==> src/rtl/decode_pkg.sv <==
// Shared widths, field positions, opcodes and the decoded-bundle types for the instruction decoder.
// Optional DECODE_ILLEGAL_EN adds an illegal-opcode flag to the class flags.
package decode_pkg;

  localparam int INSTR_W = 33;
  localparam int REG_W   = 4;
  localparam int IMM_W   = 16;
  localparam int OPC_W   = 5;
  localparam int SEXT_W  = 2 * IMM_W;

  localparam int OPC_LSB  = 28;
  localparam int DEST_LSB = 24;
  localparam int SRC1_LSB = 20;
  localparam int SRC2_LSB = 16;
  localparam int IMM_LSB  = 0;

  localparam logic [OPC_W-1:0] OPC_NOP   = 5'h00;
  localparam logic [OPC_W-1:0] OPC_LOAD  = 5'h01;
  localparam logic [OPC_W-1:0] OPC_LOADI = 5'h02;
  localparam logic [OPC_W-1:0] OPC_STORE = 5'h03;
  localparam logic [OPC_W-1:0] OPC_ADD   = 5'h05;
  localparam logic [OPC_W-1:0] OPC_ADDI  = 5'h06;
  localparam logic [OPC_W-1:0] OPC_BNE   = 5'h0E;

  typedef struct packed {
`ifdef DECODE_ILLEGAL_EN
    logic illegal;
`endif
    logic is_load;
    logic is_load_imm;
    logic is_store;
    logic is_alu_reg;
    logic is_alu_imm;
    logic is_branch;
    logic writes_reg;
  } flags_t;

  typedef struct packed {
    logic [OPC_W-1:0] opcode;
    logic [REG_W-1:0] reg_dest;
    logic [REG_W-1:0] reg_source_1;
    logic [REG_W-1:0] reg_source_2;
    logic [IMM_W-1:0] immediate;
    flags_t           flags;
  } decoded_t;

  function automatic logic [SEXT_W-1:0] sext_imm(input logic [IMM_W-1:0] imm);
    return {{IMM_W{imm[IMM_W-1]}}, imm};
  endfunction

endpackage

==> src/rtl/decode_if.sv <==
// Fetch-to-execute decoder bus: raw instruction in, registered decoded fields and class flags out.
// DECODE_ILLEGAL_EN adds the illegal output.
interface decode_if;
  import decode_pkg::*;

  logic               instr_valid;
  logic [INSTR_W-1:0] instruction;
  logic               out_valid;
  logic [OPC_W-1:0]   opcode;
  logic [REG_W-1:0]   reg_dest;
  logic [REG_W-1:0]   reg_source_1;
  logic [REG_W-1:0]   reg_source_2;
  logic [IMM_W-1:0]   immediate;
  logic [SEXT_W-1:0]  imm_sext;
  logic               is_load;
  logic               is_load_imm;
  logic               is_store;
  logic               is_alu_reg;
  logic               is_alu_imm;
  logic               is_branch;
  logic               writes_reg;
`ifdef DECODE_ILLEGAL_EN
  logic               illegal;
`endif

  modport master (
`ifdef DECODE_ILLEGAL_EN
    input  illegal,
`endif
    output instr_valid, instruction,
    input  out_valid, opcode, reg_dest, reg_source_1, reg_source_2, immediate, imm_sext,
    input  is_load, is_load_imm, is_store, is_alu_reg, is_alu_imm, is_branch, writes_reg
  );

  modport slave (
`ifdef DECODE_ILLEGAL_EN
    output illegal,
`endif
    input  instr_valid, instruction,
    output out_valid, opcode, reg_dest, reg_source_1, reg_source_2, immediate, imm_sext,
    output is_load, is_load_imm, is_store, is_alu_reg, is_alu_imm, is_branch, writes_reg
  );

endinterface

==> src/rtl/decode_classify.sv <==
// Combinational opcode-to-class-flag lookup; at most one class flag is ever set.
// DECODE_ILLEGAL_EN flags opcodes outside 0x00-0x07 and 0x0C-0x0F.
module decode_classify
  import decode_pkg::*;
(
  input  logic [OPC_W-1:0] opcode,
  output flags_t           flags
);

  always_comb begin
    flags = '0;
    case (opcode)
      OPC_NOP:                        ;
      OPC_LOAD:                       flags.is_load     = 1'b1;
      OPC_LOADI:                      flags.is_load_imm = 1'b1;
      OPC_STORE:                      flags.is_store    = 1'b1;
      5'h04, OPC_ADD:                 flags.is_alu_reg  = 1'b1;
      OPC_ADDI, 5'h07:                flags.is_alu_imm  = 1'b1;
      5'h0C, 5'h0D, OPC_BNE, 5'h0F:   flags.is_branch   = 1'b1;
      default: begin
`ifdef DECODE_ILLEGAL_EN
        flags.illegal = 1'b1;
`endif
      end
    endcase
    // Illegal opcodes never raise a class flag, so they can never write a register.
    flags.writes_reg = flags.is_load | flags.is_load_imm | flags.is_alu_reg | flags.is_alu_imm;
  end

endmodule

==> src/rtl/decode_instruction.sv <==
// One-cycle registered decoder: slices the 33-bit word into fields and registers them with class flags.
// Optional DECODE_ILLEGAL_EN adds a registered illegal-opcode output.
module decode_instruction
  import decode_pkg::*;
(
  input  logic   clk,
  input  logic   rst_n,
  decode_if.slave bus
);

  decoded_t dec_d, dec_q;
  logic     out_valid_d, out_valid_q;
  flags_t   cls_flags;

  decode_classify u_classify (
    .opcode (bus.instruction[OPC_LSB +: OPC_W]),
    .flags  (cls_flags)
  );

  // Fields hold across idle cycles; flags only ever describe the instruction just accepted.
  always_comb begin
    dec_d       = dec_q;
    dec_d.flags = '0;
    out_valid_d = bus.instr_valid;
    if (bus.instr_valid) begin
      dec_d.opcode       = bus.instruction[OPC_LSB  +: OPC_W];
      dec_d.reg_dest     = bus.instruction[DEST_LSB +: REG_W];
      dec_d.reg_source_1 = bus.instruction[SRC1_LSB +: REG_W];
      dec_d.reg_source_2 = bus.instruction[SRC2_LSB +: REG_W];
      dec_d.immediate    = bus.instruction[IMM_LSB  +: IMM_W];
      dec_d.flags        = cls_flags;
    end
  end

  always_ff @(posedge clk or negedge rst_n) begin
    if (!rst_n) begin
      dec_q       <= '0;
      out_valid_q <= 1'b0;
    end else begin
      dec_q       <= dec_d;
      out_valid_q <= out_valid_d;
    end
  end

  assign bus.out_valid    = out_valid_q;
  assign bus.opcode       = dec_q.opcode;
  assign bus.reg_dest     = dec_q.reg_dest;
  assign bus.reg_source_1 = dec_q.reg_source_1;
  assign bus.reg_source_2 = dec_q.reg_source_2;
  assign bus.immediate    = dec_q.immediate;
  assign bus.imm_sext     = sext_imm(dec_q.immediate);
  assign bus.is_load      = dec_q.flags.is_load;
  assign bus.is_load_imm  = dec_q.flags.is_load_imm;
  assign bus.is_store     = dec_q.flags.is_store;
  assign bus.is_alu_reg   = dec_q.flags.is_alu_reg;
  assign bus.is_alu_imm   = dec_q.flags.is_alu_imm;
  assign bus.is_branch    = dec_q.flags.is_branch;
  assign bus.writes_reg   = dec_q.flags.writes_reg;
`ifdef DECODE_ILLEGAL_EN
  assign bus.illegal      = dec_q.flags.illegal;
`endif

endmodule

==> src/flat_wrapper.sv <==
// flat-port wrapper written by rule: the top's interface ports become plain ports
module decode_instruction_flat import decode_pkg::*;
  (clk, rst_n, bus_instr_valid, bus_instruction, bus_out_valid, bus_opcode, bus_reg_dest, bus_reg_source_1, bus_reg_source_2, bus_immediate, bus_imm_sext, bus_is_load, bus_is_load_imm, bus_is_store, bus_is_alu_reg, bus_is_alu_imm, bus_is_branch, bus_writes_reg);
  decode_if bus_i ();
  input  logic clk;
  input  logic rst_n;
  input wire logic [$bits(bus_i.instr_valid)-1:0] bus_instr_valid;
  input wire logic [$bits(bus_i.instruction)-1:0] bus_instruction;
  output wire logic [$bits(bus_i.out_valid)-1:0] bus_out_valid;
  output wire logic [$bits(bus_i.opcode)-1:0] bus_opcode;
  output wire logic [$bits(bus_i.reg_dest)-1:0] bus_reg_dest;
  output wire logic [$bits(bus_i.reg_source_1)-1:0] bus_reg_source_1;
  output wire logic [$bits(bus_i.reg_source_2)-1:0] bus_reg_source_2;
  output wire logic [$bits(bus_i.immediate)-1:0] bus_immediate;
  output wire logic [$bits(bus_i.imm_sext)-1:0] bus_imm_sext;
  output wire logic [$bits(bus_i.is_load)-1:0] bus_is_load;
  output wire logic [$bits(bus_i.is_load_imm)-1:0] bus_is_load_imm;
  output wire logic [$bits(bus_i.is_store)-1:0] bus_is_store;
  output wire logic [$bits(bus_i.is_alu_reg)-1:0] bus_is_alu_reg;
  output wire logic [$bits(bus_i.is_alu_imm)-1:0] bus_is_alu_imm;
  output wire logic [$bits(bus_i.is_branch)-1:0] bus_is_branch;
  output wire logic [$bits(bus_i.writes_reg)-1:0] bus_writes_reg;
  assign bus_i.instr_valid = bus_instr_valid;
  assign bus_i.instruction = bus_instruction;
  assign bus_out_valid = bus_i.out_valid;
  assign bus_opcode = bus_i.opcode;
  assign bus_reg_dest = bus_i.reg_dest;
  assign bus_reg_source_1 = bus_i.reg_source_1;
  assign bus_reg_source_2 = bus_i.reg_source_2;
  assign bus_immediate = bus_i.immediate;
  assign bus_imm_sext = bus_i.imm_sext;
  assign bus_is_load = bus_i.is_load;
  assign bus_is_load_imm = bus_i.is_load_imm;
  assign bus_is_store = bus_i.is_store;
  assign bus_is_alu_reg = bus_i.is_alu_reg;
  assign bus_is_alu_imm = bus_i.is_alu_imm;
  assign bus_is_branch = bus_i.is_branch;
  assign bus_writes_reg = bus_i.writes_reg;
  decode_instruction u_core (.clk(clk), .rst_n(rst_n), .bus(bus_i));
endmodule
==> config.mk <==
export PLATFORM = ihp-sg13g2
export DESIGN_NAME = decode_instruction_flat
export DESIGN_NICKNAME = d
export VERILOG_FILES = /design/src/rtl/decode_pkg.sv /design/src/rtl/decode_if.sv /design/src/rtl/decode_classify.sv /design/src/rtl/decode_instruction.sv /design/src/flat_wrapper.sv
export SDC_FILE = /design/constraint.sdc
export NUM_CORES = 1
export LEC_CHECK = 0
export ABC_AREA = 1
export ABC_CLOCK_PERIOD_IN_PS = 800
export BUFFER_PORTS_ARGS = -buffer_cell sg13g2_buf_1
export CAP_MARGIN = 10
export CORE_MARGIN = 20
export CORE_UTILIZATION = 41
export CTS_BUF_LIST = sg13g2_buf_8
export DETAILED_ROUTE_END_ITERATION = 7
export GPL_ROUTABILITY_DRIVEN = 0
export PLACE_DENSITY = 0.83
export SLEW_MARGIN = 25
export SYNTH_ARGS = -nofsm -noshare
export SYNTH_HDL_FRONTEND = slang
export SYNTH_SLANG_ARGS = --single-unit
==> constraint.sdc <==
create_clock -name clk -period 0.8 [get_ports clk]
set_clock_uncertainty 0.05 [all_clocks]
set_input_delay 0.04 -clock clk [delete_from_list [all_inputs] [get_ports clk]]
set_output_delay 0.04 -clock clk [all_outputs]
set_load 0.05 [all_outputs]
==> results.sh <==
export IMPL_metal4WireLength_um=141
export IMPL_power_density_nw_per_um2=1300
export IMPL_p_comb_frac=0.196
export IMPL_tightest_slew_ns=0.240
export IMPL_relSlewSlack=0.904
export IMPL_cp_slowest_cell="dfrbpq_1"
export IMPL_synthFlopType="dfrbpq_1"
export IMPL_ir_worst_vdd_uv=5420
export IMPL_start_kind="flip-flop"
export IMPL_final_net_count=280
export IMPL_ant_nets=0
export IMPL_finalCritPeriodShare=0.957
export IMPL_final_hold_viol_count=0
export IMPL_power_switching_uw=1350
export IMPL_ys_types=15
export IMPL_grt_overflow=0
export IMPL_vias_per_cell=5.02
export IMPL_insertion_delay_ns=0.17
export IMPL_power_share_switching=0.248
export IMPL_taps=0
export IMPL_place_inst=228
export IMPL_synth_seq_cells=41
export IMPL_status="finished, final reports clean"
export IMPL_largest_register_ffs=16
export IMPL_start_util=0.429
export IMPL_yosys_warnings=1
export IMPL_placed_cell_area_um2=3720
export IMPL_p_int_uw=4080
export IMPL_rows=22
export IMPL_required_ns=0.71
export IMPL_routed_wl_mm=7.33
export IMPL_port_buffers=108
export IMPL_wl_per_cell_um=29.4
export IMPL_area_delta_synth_final_pct=35.6
export IMPL_path_class="flip-flop to output port"
export IMPL_period_needed_ns=0.766
export IMPL_avgSynthCellArea_um2=22.5
export IMPL_wl_metal2_mm=3.35
export IMPL_numCtsBuffers=9
export IMPL_grt_total_usage=0.0599
export IMPL_io_pins=109
export IMPL_drtIter0Drc=60
export IMPL_fp_dieW_um=127
export IMPL_clk_pin_slew_ns=0.03
export IMPL_vias=1250
export IMPL_synth_compound_area_share=0.0147
export IMPL_path_cells="buf_4 > buf_4"
export IMPL_yosys_area_top_type_share=0.651
export IMPL_n_fill_cell=367
export IMPL_report_final_slew_viol_count=0
export IMPL_worst_path_max_fanout=8
export IMPL_synthTopCellsByArea="dfrbpq_1 65%, mux2_1 16%, buf_1 7.5%, nor2_1 2.1%, buf_16 1.5%"
export IMPL_synthXorXnorAreaFrac=0
export IMPL_synth_comb_area_leader="multiplexers"
export IMPL_synth_area_um2=3080
export IMPL_grt_pass1_wl_mm=10.1
export IMPL_ys_seq_area_frac=0.651
export IMPL_crit_family="buffers and inverters"
export IMPL_grt_pass1_vias=1340
export IMPL_max_freq_mhz=1310
export IMPL_cpMostUsedCell="buf_4"
export IMPL_synthMuxAreaShare=0.165
export IMPL_final_cell_count_no_fill=249
export IMPL_diodes=0
export IMPL_dr_pass1_iters=4
export IMPL_arrival_ns=0.68
export IMPL_stdcell_area_um2=4180
export IMPL_min_delay_path_class="primary input to flip-flop"
export IMPL_setup_viol=0
export IMPL_post_dp_hpwl_mm=5.84
export IMPL_p_leak_uw=0.220
export IMPL_cpPeakStageDelay_ns=0.22
export IMPL_grt_max_degree=9
export IMPL_clock_sinks=41
export IMPL_drive_gt1_frac=0.133
export IMPL_crit_path_end_kind="output port"
export IMPL_wl_metal3_mm=3.84
export IMPL_synthSimpleGateAreaFrac=0.0494
export IMPL_cts_buffer_depth=2
export IMPL_synthMostInstantiatedCell="dfrbpq_1"
export IMPL_max_cap_violations=0
export IMPL_cts_root_buf="buf_8"
export IMPL_clockPowerShare=0.254
export IMPL_die_h_um=127
export IMPL_drv_fanout=0
export IMPL_cp_buffers_inverters=2
export IMPL_drc=0
export IMPL_tritoncts="built"
export IMPL_syn_num_nets=173
export IMPL_core_um2=7190
export IMPL_die_area_um2=16100
export IMPL_netlist_instances=137
export IMPL_r2r_slack_ns=0.30
export IMPL_synth_area_leader_cell="dfrbpq_1"
export IMPL_power_uw=5430
export IMPL_htree_levels=3
export IMPL_seq_power_share=0.550
export IMPL_synth_commonest_cells="41 x dfrbpq_1, 32 x buf_1, 28 x mux2_1"
export IMPL_antenna_found_initial=0
## per-layer routing
layer / vias to the layer above / share of wire / GRT usage
Metal1: 674 / - / -
Metal2: 556 / 0.46 / 0.136
Metal5: - / 0 / 0
Metal4: 0 / 0.019 / 0
Metal3: 20 / 0.52 / 0.107
## stage by stage
step	utilization	setup WS, ns	TNS, ns	hold WS (ns)
after floorplan	-	0.0238	0	0.0222
after global placement	0.518	0.0656	0	0.152
after detailed placement	0.518	0.0747	0	0.151
after CTS	0.556	-0.0516	-0.587	0.0000338
after global routing	0.582	-0.0302	-0.420	0.00204
final	0.582	0.0345	0	0.00991
## cell families after synthesis
| kind of cell | after synthesis |
|---|---|
| buf+inv | 44 |
| flops | 41 |
| mux | 28 |
| simple gates | 19 |
| compound gates | 5 |
## worst paths after layout
| kind | startpoint | endpoint | depth (start not counted) |
|---|---|---|---|
| max | u_core.bus.immediate[15]$_DFFE_PN0P_ | bus_imm_sext[26] | 2 |
| min | bus_instruction[2] | u_core.bus.immediate[2]$_DFFE_PN0P_ | 2 |
| max reg2reg | u_core.bus.immediate[15]$_DFFE_PN0P_ | u_core.bus.immediate[15]$_DFFE_PN0P_ | 1 |
| min reg2reg | u_core.bus.opcode[1]$_DFFE_PN0P_ | u_core.bus.opcode[1]$_DFFE_PN0P_ | 2 |
| max in group asynchronous | rst_n | u_core.bus.out_valid$_DFF_PN0_ | 2 |
| min in group asynchronous | rst_n | u_core.bus.immediate[3]$_DFFE_PN0P_ | 1 |
## power by group through the flow
stage          registers [uW]  clock network [uW]  logic [uW]
5_1_grt                  3000                1500        1120
6_report                 2980                1380        1060
2_1_floorplan            3280                   0         473
3_3_place_gp             3000                   0         976
4_1_cts                  2980                1410        1000
3_5_place_dp             3000                   0         990
## layout by cell type (no fill, tap or decap), drive strengths merged
master	count
dlygate4sd3	5
mux2	28
nand4	1
buf	136
nor3	2
a21oi	4
o21ai	1
nor2	10
inv	15
dfrbpq	41
nand3	2
nand2	4
## area by class of cell
cell class                      instances  area [um^2]  share of cell area
Timing Repair Buffer                  132         1170               0.280
Multi-Input combinational cell         52          706               0.169
Clock buffer                            9          212              0.0507
Sequential cell                        41         2010               0.480
Clock inverter                          7         38.1             0.00911
Inverter                                8         49.0              0.0117
## timing repair
action,in CTS,in global routing
setup buffers,0,1
cloned,0,0
resized for setup,4,32
endpoints found under the hold margin,1,4
pin swaps,0,2
hold buffers,1,4
endpoints found under the setup margin,16,18
Power figures use the tool's default switching activity.
